$ cat src/rtl/i2s_pkg.sv
// Shared types and helpers for the I2S receiver: FSM states, defaults, short-word alignment.
// Purely combinational definitions; no latency, no backpressure.
package i2s_pkg;

    localparam int DEF_DATA_W  = 16;
    localparam int DEF_TIMEOUT = 1024;
    localparam logic [5:0] K_MAX = 6'd63;

    typedef enum logic [1:0] {
        ST_SYNC  = 2'd0,
        ST_LEFT  = 2'd1,
        ST_RIGHT = 2'd2
    } state_e;

    // Left shift that moves a short slot's bits up to the MSB end of the word.
    function automatic logic [6:0] pad_bits(input logic [6:0] data_w, input logic [6:0] slot_len);
        return data_w - slot_len;
    endfunction

endpackage

$ cat src/rtl/i2s_rx_sync.sv
// Synchronizes bck/lrck/data into clk and flags each BCK rising edge, with ws/data aligned to it.
// Latency SYNC_STAGES+1 clk from pin to rise_o; no backpressure (free-running).
module i2s_rx_sync #(
    parameter int SYNC_STAGES = 2
) (
    input  logic clk,
    input  logic resetn,
    input  logic bck_i,
    input  logic lrck_i,
    input  logic data_i,
    output logic rise_o,
    output logic ws_o,
    output logic data_o
);

    logic [SYNC_STAGES-1:0] bck_sync_q;
    logic [SYNC_STAGES-1:0] ws_sync_q;
    logic [SYNC_STAGES-1:0] dat_sync_q;
    logic                   bck_dly_q;
    logic                   rise_q;
    logic                   ws_q;
    logic                   data_q;

    // Outputs are registered so ws/data stay paired with the rise pulse they were sampled with.
    always_ff @(posedge clk) begin
        if (!resetn) begin
            bck_sync_q <= '0;
            ws_sync_q  <= '0;
            dat_sync_q <= '0;
            bck_dly_q  <= 1'b0;
            rise_q     <= 1'b0;
            ws_q       <= 1'b0;
            data_q     <= 1'b0;
        end else begin
            bck_sync_q <= {bck_sync_q[SYNC_STAGES-2:0], bck_i};
            ws_sync_q  <= {ws_sync_q[SYNC_STAGES-2:0], lrck_i};
            dat_sync_q <= {dat_sync_q[SYNC_STAGES-2:0], data_i};
            bck_dly_q  <= bck_sync_q[SYNC_STAGES-1];
            rise_q     <= bck_sync_q[SYNC_STAGES-1] & ~bck_dly_q;
            ws_q       <= ws_sync_q[SYNC_STAGES-1];
            data_q     <= dat_sync_q[SYNC_STAGES-1];
        end
    end

    assign rise_o = rise_q;
    assign ws_o   = ws_q;
    assign data_o = data_q;

endmodule

$ cat src/rtl/i2s_rx.sv
// I2S receiver: recovers left/right slots and presents stereo pairs on a valid/ready holding register.
// sample_valid rises SYNC_STAGES+2 clk after the closing BCK edge; a full register drops new pairs and flags overrun.
module i2s_rx
    import i2s_pkg::*;
#(
    parameter int   DATA_W      = DEF_DATA_W,
    parameter logic LEFT_WS     = 1'b0,
    parameter int   TIMEOUT     = DEF_TIMEOUT,
    parameter int   SYNC_STAGES = 2
) (
    input  logic              clk,
    input  logic              resetn,
    input  logic              i2s_bck,
    input  logic              i2s_lrck,
    input  logic              i2s_data,
    output logic [DATA_W-1:0] sample_l,
    output logic [DATA_W-1:0] sample_r,
    output logic              sample_valid,
    input  logic              sample_ready,
    output logic              locked,
    output logic              overrun,
    output logic              short_slot,
    input  logic              err_clr
);

    localparam int              TO_W   = $clog2(TIMEOUT + 1);
    localparam logic [TO_W-1:0] TO_MAX = TO_W'(TIMEOUT);

    logic rise;
    logic ws_s;
    logic data_s;

    i2s_rx_sync #(
        .SYNC_STAGES (SYNC_STAGES)
    ) u_sync (
        .clk    (clk),
        .resetn (resetn),
        .bck_i  (i2s_bck),
        .lrck_i (i2s_lrck),
        .data_i (i2s_data),
        .rise_o (rise),
        .ws_o   (ws_s),
        .data_o (data_s)
    );

    state_e            state_q, state_d;
    logic              ws_prev_q, ws_prev_d;
    logic [5:0]        k_q, k_d;
    logic [DATA_W-1:0] shreg_q, shreg_d;
    logic [DATA_W-1:0] left_hold_q, left_hold_d;
    logic [DATA_W-1:0] sample_l_q, sample_l_d;
    logic [DATA_W-1:0] sample_r_q, sample_r_d;
    logic              valid_q, valid_d;
    logic              locked_q, locked_d;
    logic              overrun_q, overrun_d;
    logic              short_q, short_d;
    logic [TO_W-1:0]   to_cnt_q, to_cnt_d;

    logic              ws_chg;
    logic              timeout;
    logic              in_word;
    logic [DATA_W-1:0] shreg_sh;
    logic [6:0]        slot_len;
    logic              is_short;
    logic [DATA_W-1:0] word;
    logic              lock_set;
    logic              left_latch;
    logic              pair_close;
    logic              load_pair;
    logic              short_set;

    // The bit sampled on a WS change still belongs to the slot being closed.
    always_comb begin
        ws_chg   = rise && (ws_s != ws_prev_q);
        timeout  = (to_cnt_q == TO_MAX) && !rise;
        in_word  = ({1'b0, k_q} < 7'(DATA_W));
        shreg_sh = in_word ? {shreg_q[DATA_W-2:0], data_s} : shreg_q;
        slot_len = {1'b0, k_q} + 7'd1;
        is_short = slot_len < 7'(DATA_W);
        word     = is_short ? (shreg_sh << pad_bits(7'(DATA_W), slot_len)) : shreg_sh;
    end

    always_ff @(posedge clk) begin
        if (!resetn) begin
            state_q <= ST_SYNC;
        end else begin
            state_q <= state_d;
        end
    end

    always_comb begin
        state_d = state_q;
        if (timeout) begin
            state_d = ST_SYNC;
        end else if (ws_chg) begin
            case (state_q)
                ST_SYNC:  state_d = (ws_s == LEFT_WS) ? ST_LEFT : ST_SYNC;
                ST_LEFT:  state_d = ST_RIGHT;
                ST_RIGHT: state_d = ST_LEFT;
                default:  state_d = ST_SYNC;
            endcase
        end
    end

    always_comb begin
        lock_set   = 1'b0;
        left_latch = 1'b0;
        pair_close = 1'b0;
        if (!timeout && ws_chg) begin
            case (state_q)
                ST_SYNC:  lock_set   = (ws_s == LEFT_WS);
                ST_LEFT:  left_latch = 1'b1;
                ST_RIGHT: pair_close = 1'b1;
                default:  lock_set   = 1'b0;
            endcase
        end
    end

    // Partial slots seen while hunting for alignment are not reported as short.
    always_comb begin
        load_pair = pair_close && (!valid_q || sample_ready);
        short_set = ws_chg && is_short && !timeout && (state_q != ST_SYNC);

        ws_prev_d   = rise ? ws_s : ws_prev_q;
        k_d         = k_q;
        shreg_d     = shreg_q;
        left_hold_d = left_hold_q;
        if (timeout) begin
            k_d         = '0;
            shreg_d     = '0;
            left_hold_d = '0;
        end else if (rise) begin
            if (ws_chg) begin
                k_d     = '0;
                shreg_d = '0;
            end else begin
                k_d     = (k_q == K_MAX) ? K_MAX : k_q + 6'd1;
                shreg_d = shreg_sh;
            end
            if (left_latch) begin
                left_hold_d = word;
            end
        end

        sample_l_d = load_pair ? left_hold_q : sample_l_q;
        sample_r_d = load_pair ? word : sample_r_q;
        if (load_pair) begin
            valid_d = 1'b1;
        end else if (valid_q && sample_ready) begin
            valid_d = 1'b0;
        end else begin
            valid_d = valid_q;
        end

        locked_d  = timeout ? 1'b0 : (lock_set ? 1'b1 : locked_q);
        overrun_d = err_clr ? 1'b0 : ((pair_close && !load_pair) ? 1'b1 : overrun_q);
        short_d   = err_clr ? 1'b0 : (short_set ? 1'b1 : short_q);

        if (rise) begin
            to_cnt_d = '0;
        end else if (to_cnt_q == TO_MAX) begin
            to_cnt_d = to_cnt_q;
        end else begin
            to_cnt_d = to_cnt_q + TO_W'(1);
        end
    end

    always_ff @(posedge clk) begin
        if (!resetn) begin
            ws_prev_q   <= 1'b0;
            k_q         <= '0;
            shreg_q     <= '0;
            left_hold_q <= '0;
            sample_l_q  <= '0;
            sample_r_q  <= '0;
            valid_q     <= 1'b0;
            locked_q    <= 1'b0;
            overrun_q   <= 1'b0;
            short_q     <= 1'b0;
            to_cnt_q    <= '0;
        end else begin
            ws_prev_q   <= ws_prev_d;
            k_q         <= k_d;
            shreg_q     <= shreg_d;
            left_hold_q <= left_hold_d;
            sample_l_q  <= sample_l_d;
            sample_r_q  <= sample_r_d;
            valid_q     <= valid_d;
            locked_q    <= locked_d;
            overrun_q   <= overrun_d;
            short_q     <= short_d;
            to_cnt_q    <= to_cnt_d;
        end
    end

    assign sample_l     = sample_l_q;
    assign sample_r     = sample_r_q;
    assign sample_valid = valid_q;
    assign locked       = locked_q;
    assign overrun      = overrun_q;
    assign short_slot   = short_q;

endmodule

$ cat config.mk
export PLATFORM = asap7
export DESIGN_NAME = i2s_rx
export DESIGN_NICKNAME = d
export VERILOG_FILES = /design/src/rtl/i2s_pkg.sv /design/src/rtl/i2s_rx_sync.sv /design/src/rtl/i2s_rx.sv
export SDC_FILE = /design/constraint.sdc
export NUM_CORES = 1
export LEC_CHECK = 0
export BUFFER_PORTS_ARGS = -buffer_cell BUFx4_ASAP7_75t_R
export CELL_PAD_IN_SITES_DETAIL_PLACEMENT = 1
export CELL_PAD_IN_SITES_GLOBAL_PLACEMENT = 1
export CORE_ASPECT_RATIO = 1.2
export CORE_UTILIZATION = 32
export CORNER = TC
export DETAILED_ROUTE_END_ITERATION = 10
export PLACE_DENSITY_LB_ADDON = 0.1
export SYNTH_ARGS = -nofsm -noshare
export SYNTH_HDL_FRONTEND = slang
export SYNTH_HIERARCHICAL = 1
export SYNTH_MINIMUM_KEEP_SIZE = 0
export SYNTH_SLANG_ARGS = --single-unit
$ cat constraint.sdc
# times in ps, capacitances in fF
create_clock -name clk -period 412 [get_ports clk]
set_input_delay 61.8 -clock clk [delete_from_list [all_inputs] [get_ports clk]]
set_output_delay 61.8 -clock clk [all_outputs]
set_load 5 [all_outputs]
==> flow_summary.json, run 1 <==
{
  "tns_ps": 0,
  "initial_core_util": 0.3274,
  "path_delay_family": "compound AO/OA/AOI/OAI gates",
  "dr.pass1.iters": 4,
  "synth_async_sr_flop_share": 0,
  "htree_levels": 3,
  "cts-root-buf": "BUFx4",
  "clkLatencyLatePin_ps": 69,
  "crit_fanout": 24,
  "grt_use_total": 0.07009,
  "route.vias.total": 5210,
  "final_common_cell": "DFFHQNx1",
  "status": "finished, final reports clean",
  "start_kind": "register",
  "coreArea_um2": 229.5,
  "io_buffers": 42,
  "final-setup-viol-count": 0,
  "fin_nets": 611,
  "cts_setup_buffers": 0,
  "critPathKind": "reg -> reg",
  "p_leak_nw": 86.65,
  "period_share": 0.8293,
  "synthDistinctLibCells": 40,
  "io_pins": 43,
  "routabilityCongestion": 0.5782,
  "grt_first_pass_wirelength_um": 2672,
  "tightest_slew_ps": 147.0,
  "gr-total-overflow": 0,
  "synthFlopType": "DFFHQNx1",
  "cts.clk_slew.worst_paths_ps": 33,
  "finClkSkew_ps": 5.450,
  "fin_cells": 731,
  "syn_area_um2": 75.13,
  "die_area_um2": 300.3,
  "cts-buffers-inserted": 9,
  "vias_per_cell": 7.127,
  "dpl_worst_slack_ps": 72.48,
  "crit_chain": "XNOR2x1 -> AND4x2 -> OA21x2 -> BUFx3 -> NAND2x1 -> OA211x2",
  "fmax_mhz": 2927,
  "cp_data_required_time_ps": 477,
  "synth_warnings": 33,
  "total_power_mw": 0.5016,
  "finalMaxSlewViolations": 0,
  "synth-seq-cells": 98,
  "power_density_mw_per_mm2": 6012,
  "peakVddDrop_v": 0.001934,
  "drive_gt1_frac": 0.4007,
  "area_growth_pct": 11.04,
  "clock-sinks": 98,
  "postSynthCellCount": 576,
  "placed_area_um2": 80.83,
  "cp.arrival_ps": 407,
  "fin_ws_ps": 70.32,
  "hp-class": "in -> reg",
  "syn_nets": 583,
  "wl_per_cell_um": 2.297,
  "ctsResizeCount": 0,
  "path_buf_inv": 1,
  "antenna-diode-count": 0,
  "place_inst": 715,
  "drt-initial-drc-count": 184,
  "slowest_stage": "DFFHQNx1",
  "fin_util": 0.3636,
  "cts_hold_buf": 0,
  "maxSlewHeadroom": 0.5406,
  "grt_max_degree": 38,
  "fp.dieW_um": 15.99,
  "period_minus_slack_ps": 341.7,
  "antenna_left": 0,
  "grt_pass1_vias": 4998,
  "crit_path_end_kind": "register",
  "rsz0062_at_grt": "no",
  "cts_tree": "done",
  "dpl.hpwl_um": 1276,
  "cts.path.max_buffers": 2,
  "final_cell_mix": "DFFHQNx1, INVx1, NAND2x1",
  "hold_viol_final": 0,
  "ys_seq_area_frac": 0.3804,
  "avgSynthCellArea_um2": 0.1304,
  "routed_wl_um": 1679,
  "final_area_um2": 83.43,
  "rows": 61,
  "max_cap_violations": 0,
  "drc_errors": 0,
  "die_h_um": 18.78,
  "max_stage_delay_ps": 70,
  "holdWs_ps": 13.36
}
==> logic make-up after synthesis <==
family,synth area share
xor+xnor,0.006792
simple gates,0.2069
compound gates,0.3183
flops,0.3804
buf+inv,0.08772
==> power breakdown <==
part	total, mW	internal, mW	leakage [nW]	switching, mW
combinational	0.0234	0.00983	62.3	0.0135
clock	0.195	0.0835	2.88	0.111
sequential	0.283	0.281	21.5	0.00188
total	0.502	0.375	86.6	0.127
==> path summary, 6_finish.rpt <==
check | start | to | slack (ps) | cells after the start
max | ws_prev_q | sample_l[12] | 70 | 6
min reg2reg | u_sync/bck_dly_q | u_sync/rise_o | 49 | 1
max reg2reg | ws_prev_q | sample_l[12] | 70 | 6
min | i2s_data | u_sync/dat_sync_q[0] | 13 | 2
==> area by class of cell <==
cell class	instances	area (µm²)
Fill cell	1309	146.0
Sequential cell	98	28.58
Tap cell	122	3.558
Clock inverter	5	1.035
Timing Repair Buffer	57	5.657
Clock buffer	11	1.560
Inverter	70	3.076
Multi-Input combinational cell	368	39.96
==> flip-flops by register name, indices dropped and copies added (netlist names) <==
name / cells
u_sync/rise_o: 1
shreg_q: 16
sample_valid: 1
u_sync/data_o: 1
k_q: 6
u_sync/ws_o: 1
u_sync/bck_sync_q: 2
sample_l: 16
state_q: 2
short_slot: 1
sample_r: 16
locked: 1
left_hold_q: 16
to_cnt_q: 11
ws_prev_q: 1
overrun: 1
u_sync/dat_sync_q: 2
u_sync/bck_dly_q: 1
u_sync/ws_sync_q: 2
==> synthesized netlist by cell type, types with 2 or more instances <==
library cell | count | area [µm²]
NAND2x1 | 61 | 5.336
BUFx3 | 7 | 0.6124
AO31x2 | 4 | 0.9331
BUFx2 | 25 | 1.823
AND3x1 | 28 | 2.449
OA21x2 | 48 | 4.899
AO21x1 | 13 | 1.137
OA22x2 | 11 | 1.604
BUFx4f | 3 | 0.3499
OR4x1 | 2 | 0.2041
AOI22x1 | 3 | 0.4374
NOR2x1 | 27 | 2.362
AND2x2 | 30 | 2.624
XNOR2x1 | 2 | 0.3499
OA31x2 | 8 | 1.750
OR2x2 | 10 | 0.8748
AO211x2 | 2 | 0.4666
AO32x1 | 9 | 1.050
OAI21x1 | 3 | 0.3499
INVx1 | 69 | 3.018
DFFHQNx1 | 98 | 28.58
AO221x1 | 19 | 2.770
AO22x1 | 6 | 0.7873
OA211x2 | 50 | 5.832
BUFx6f | 5 | 0.7290
AOI21x1 | 12 | 1.400
AND5x1 | 2 | 0.2333
OR3x1 | 7 | 0.6124
==> per-layer routing <==
layer	global-route usage	up-vias	wire length [µm]
M1	-	2065	-
M2	0.1554	2932	695
M3	0.1499	174	871
M4	0.01251	39	68
M5	0.02177	0	43
M6	0	0	0
M7	0	-	0
Note: power is estimated with default switching activity, not from simulation.
==> inputs of run 2 (changes only) <==
- ABC_AREA: not set -> 1
- clock period: 412 -> 320 ps (I/O delays scaled with it)
==> flow_summary.json, run 2 <==
{
  "place_inst": 774,
  "drc_errors": 0,
  "fp.dieW_um": 16.26,
  "fmax_mhz": 3352,
  "max_cap_violations": 0,
  "ctsResizeCount": 0,
  "cts-buffers-inserted": 9,
  "start_kind": "register",
  "cts_hold_buf": 0,
  "netlist_top_cells_count": "DFFHQNx1, AOI21x1, INVx1",
  "gr-total-overflow": 0,
  "area_growth_pct": 10.50,
  "synth_most_common_cell": "DFFHQNx1",
  "vias_per_cell": 6.363,
  "final_cell_mix": "DFFHQNx1, AOI21x1, INVx1",
  "peakVddDrop_v": 0.002201,
  "postSynthCellCount": 622,
  "cts.clk_slew.worst_paths_ps": 28,
  "initial_core_util": 0.3230,
  "final_common_cell": "DFFHQNx1",
  "ys_seq_area_frac": 0.3662,
  "holdCritStartpoint": "err_clr",
  "hold_viol_final": 0,
  "crit_path_end_kind": "register",
  "io_pins": 43,
  "tightest_slew_ps": 109.4,
  "slowest_stage": "DFFHQNx1",
  "yosys.area.top_type": "DFFHQNx1",
  "startpoint": "k_q[0]",
  "status": "finished, final reports clean",
  "power_density_mw_per_mm2": 7241,
  "cts-root-buf": "BUFx4",
  "synth_area_leaders": "DFFHQNx1, AOI21x1, OAI21x1",
  "synthFlopType": "DFFHQNx1",
  "drive_gt1_frac": 0.2496,
  "grt_first_pass_wirelength_um": 2602,
  "avgSynthCellArea_um2": 0.1255,
  "hold_end": "short_slot",
  "finClkSkew_ps": 5.013,
  "grt_max_degree": 27,
  "cts.path.max_buffers": 2,
  "finalMaxSlewViolations": 0,
  "period_share": 0.9322,
  "cts_setup_buffers": 0,
  "path_common_cell": "AOI21x1",
  "worstRegToRegCells": 8,
  "tns_ps": 0,
  "synth_async_sr_flop_share": 0,
  "htree_levels": 3,
  "synth_warnings": 33,
  "wl_m4_um": 65,
  "io_buffers": 42,
  "antenna_left": 0,
  "holdWs_ps": 10.50,
  "routabilityCongestion": 0.5485,
  "synth-seq-cells": 98,
  "crit_chain": "NOR2x2 -> AND2x4 -> INVx1 -> AND3x1 -> INVx4 -> AOI21x1 -> NOR2x1 -> AOI21x1",
  "maxSlewHeadroom": 0.6581,
  "hold_depth": 3,
  "syn_area_um2": 78.03,
  "synthDistinctLibCells": 35,
  "hp-class": "in -> reg",
  "reg2reg_from": "k_q[0]",
  "wl_m2_um": 656,
  "crit_fanout": 9,
  "rows": 63,
  "regToRegSetupSlack_ps": 22,
  "dr.pass1.iters": 3,
  "max_stage_delay_ps": 77,
  "timing.rr.end": "left_hold_q[15]",
  "antenna-diode-count": 0,
  "clkLatencyLatePin_ps": 68,
  "cts_tree": "done",
  "grt_pass1_vias": 4979,
  "yosys.area.top_type_share": 0.3662,
  "die_area_um2": 310.6,
  "critPathKind": "reg -> reg",
  "route.vias.total": 5033,
  "syn_nets": 629,
  "grt_use_total": 0.06660,
  "coreArea_um2": 241.6,
  "cp_data_required_time_ps": 374,
  "die_h_um": 19.11,
  "fin_cells": 791,
  "clock-sinks": 98,
  "p_leak_nw": 87.76,
  "routed_wl_um": 1606,
  "wl_per_cell_um": 2.030,
  "drt-initial-drc-count": 92,
  "fin_nets": 669,
  "dpl.hpwl_um": 1262,
  "period_minus_slack_ps": 298.3,
  "m3_length_um": 842,
  "final-setup-viol-count": 0,
  "cp.arrival_ps": 352,
  "rsz0062_at_grt": "no"
}
run 2: cell types whose count changed after synthesis, moves of 10 or more:
cell     before  now
AND3x1       28   16
AO21x1       13   50
AO221x1      19    0
AO22x1        6   16
AOI21x1      12   85
BUFx2        25   15
INVx1        69   80
NAND2x1      61   34
NOR2x1       27   51
OA211x2      50    4
OA21x2       48   30
OA22x2       11    0
OAI21x1       3   62
run 2: layer usage:
metal  GRT usage  up-vias  part of all wire
M3        0.1413      124              0.52
M4       0.01535       37             0.040
M5       0.02021        0             0.026
M6             0        0                 0
M7             0        -                 0
M2        0.1452     2757              0.41
M1             -     2115                 -
run 2: metrics by stage:
step	util	worst slack [ps]	total power, mW	area (µm²)
global route	0.3569	9.543	0.6430	86.23
global placement	0.3487	27.87	0.4169	84.23
finish	0.3569	21.68	0.6244	86.23
detailed placement	0.3487	23.45	0.4172	84.23
floorplan	-	53.76	0.4109	78.03
CTS	0.3560	21.08	0.6316	86.01
run 2: cell families (layout without fill, tap and decap cells):
logic type,Yosys count,after routing,share of synthesized area
AO/OA/AOI/OAI,247,247,0.3479
XOR/XNOR,5,5,0.01028
buffers and inverters,126,169,0.1016
flip-flops,98,98,0.3662
AND/OR/NAND/NOR,146,146,0.1740
run 2: worst max path at each step:
stage / slack [ps] / cells after the start / end
floorplan: 54 / 8 / sample_l[10]
CTS: 21 / 9 / left_hold_q[10]
global route: 10 / 8 / left_hold_q[15]
global placement: 28 / 8 / left_hold_q[15]
finish: 22 / 8 / left_hold_q[15]
detailed placement: 23 / 8 / left_hold_q[15]
run 2: power by group:
part	leakage [nW]	internal (mW)	switching, mW
clock network	2.31	0.102	0.121
registers	21.5	0.362	0.00211
logic	64.0	0.0134	0.0232
total	87.8	0.478	0.146
run 2: final cells by class:
class / instances / area [µm²]
fillers: 1413 / 155.4
multi-input cells: 398 / 41.52
flip-flops and latches: 98 / 28.58
repair buffers: 67 / 6.605
inverters: 88 / 4.068
well taps: 126 / 3.674
clock buffers: 13 / 1.706
clock inverters: 1 / 0.07290
run 2: worst max-delay path, delay by kind of cell, from the launching register on:
family	cells	cell delay, ps
AND/OR/NAND/NOR	4	130
flip-flops	1	77
buffers and inverters	2	39
AO/OA/AOI/OAI	2	34
==> inputs of run 3 (changes only) <==
- SYNTH_HIERARCHICAL: 1 -> not set
- SYNTH_MINIMUM_KEEP_SIZE: 0 -> not set
==> flow_summary.json, run 3 <==
{
  "status": "finished, final reports clean",
  "ys_seq_area_frac": 0.3632,
  "die_area_um2": 312.8,
  "clock-sinks": 98,
  "top_layer": "M5",
  "drive_gt1_frac": 0.2526,
  "synth_most_common_cell": "DFFHQNx1",
  "wl_m4_um": 66,
  "period_share": 0.9200,
  "yosys.area.top_type_share": 0.3632,
  "grt_max_degree": 26,
  "maxSlewHeadroom": 0.6224,
  "start_kind": "register",
  "n_fill_cell": 1400,
  "io_buffers": 42,
  "max_cap_violations": 0,
  "drt-initial-drc-count": 86,
  "netlist_top_cells_count": "DFFHQNx1, AOI21x1, INVx1",
  "cts_hold_buf": 4,
  "routed_wl_um": 1698,
  "synth_warnings": 1,
  "grt_pass1_vias": 5174,
  "peakVddDrop_v": 0.002881,
  "tightest_slew_ps": 120.8,
  "fin_util": 0.3618,
  "wl_m2_um": 753,
  "fmax_mhz": 3397,
  "total_power_mw": 0.6726,
  "grt_use_total": 0.06923,
  "fp.dieW_um": 16.31,
  "cts-buffers-inserted": 9,
  "max_stage_delay_ps": 79,
  "gr-total-overflow": 0,
  "crit_path_end_kind": "register",
  "antenna-diode-count": 0,
  "period_minus_slack_ps": 294.4,
  "dr.pass1.iters": 3,
  "dpl.hpwl_um": 1291,
  "synthFlopType": "DFFHQNx1",
  "clkLatencyLatePin_ps": 68,
  "tns_ps": 0,
  "placed_area_um2": 84.75,
  "slowest_stage": "DFFHQNx1",
  "rsz0062_at_grt": "no",
  "initial_core_util": 0.3244,
  "hp-class": "in -> reg",
  "area_growth_pct": 11.51,
  "finalMaxSlewViolations": 0,
  "hold_viol_final": 0,
  "cts_setup_buffers": 0,
  "rows": 63,
  "cts-root-buf": "BUFx4",
  "p_leak_nw": 90.38,
  "grt_first_pass_wirelength_um": 2726,
  "wl_per_cell_um": 2.125,
  "cts_tree": "done",
  "postSynthCellCount": 627,
  "cp.arrival_ps": 358,
  "synthDistinctLibCells": 32,
  "syn_nets": 634,
  "vias_per_cell": 6.468,
  "final_area_um2": 87.73,
  "routabilityCongestion": 0.5679,
  "finClkSkew_ps": 4.759,
  "cp_data_required_time_ps": 383,
  "final-setup-viol-count": 0,
  "synth-seq-cells": 98,
  "final_common_cell": "DFFHQNx1",
  "antenna_left": 0,
  "fin_nets": 675,
  "htree_levels": 3,
  "critPathKind": "reg -> reg",
  "avgSynthCellArea_um2": 0.1255,
  "final_cell_mix": "DFFHQNx1, AOI21x1, INVx1",
  "cts.clk_slew.worst_paths_ps": 31,
  "coreArea_um2": 242.5,
  "m3_length_um": 840,
  "power_density_mw_per_mm2": 7667,
  "route.vias.total": 5168,
  "yosys.area.top_type": "DFFHQNx1",
  "die_h_um": 19.18,
  "syn_area_um2": 78.67,
  "synth_async_sr_flop_share": 0,
  "drc_errors": 0,
  "cts.path.max_buffers": 2,
  "synth_area_leaders": "DFFHQNx1, AOI21x1, OAI21x1",
  "crit_fanout": 14,
  "io_pins": 43,
  "crit_chain": "INVx2 -> OAI21x1 -> NAND2x1 -> OAI21x1 -> NOR2x1 -> NOR2x1 -> AOI22x1 -> AOI21x1",
  "ctsResizeCount": 0
}
run 3: report_power, final:
part / switching [mW] / total, mW / internal, mW
Combinational: 0.0227 / 0.0361 / 0.0133
Sequential: 0.00244 / 0.365 / 0.362
Clock: 0.133 / 0.272 / 0.139
run 3: worst paths after layout:
kind	from	to	slack (ps)	cells past startpoint
worst max-delay path	k_q[0]	left_hold_q[6]	26	8
worst min-delay path	i2s_lrck	u_sync.ws_sync_q[0]	18	3
worst max register to register	k_q[0]	left_hold_q[6]	26	8
worst min register to register	u_sync.dat_sync_q[0]	u_sync.dat_sync_q[1]	46	1
run 3: per-stage QoR:
stage | std cells | setup slack [ps] | hold WS, ps
2_1_floorplan | 627 | 54.43 | 43.69
3_3_place_gp | 778 | 28.91 | 49.25
3_5_place_dp | 778 | 25.21 | 50.19
4_1_cts | 798 | 24.06 | 2.220
5_1_grt | 799 | 10.21 | 11.05
6_report | 799 | 25.60 | 18.39
run 3: per-layer routing:
metal | GRT usage | up-vias
M3 | 0.1416 | 108
M6 | 0 | 0
M4 | 0.01600 | 29
M7 | 0 | -
M1 | - | 2137
M2 | 0.1602 | 2894
M5 | 0.01844 | 0
run 3: final cells by class:
cell class	count	area (µm²)	area share
clock inverters	2	0.4228	0.004820
repair buffers	70	7.071	0.08060
multi-input cells	400	41.77	0.4762
flip-flops and latches	98	28.58	0.3257
clock buffers	14	2.187	0.02493
inverters	89	4.024	0.04587
well taps	126	3.674	0.04188
run 3: kinds of logic (layout without fill, tap and decap cells):
group,Yosys count,count (layout),share of synthesized area
AO/OA/AOI/OAI,250,250,0.3529
flip-flops,98,98,0.3632
XOR/XNOR,5,5,0.01038
AND/OR/NAND/NOR,145,145,0.1677
buffers and inverters,129,175,0.1058
run 3: critical path: cells and delay by family (launching register included):
| family | cells | cell delay (ps) |
|---|---|---|
| DFF | 1 | 79 |
| AOI/OAI and AO/OA | 4 | 88 |
| buffers and inverters | 1 | 57 |
| and+or+nand+nor | 3 | 61 |
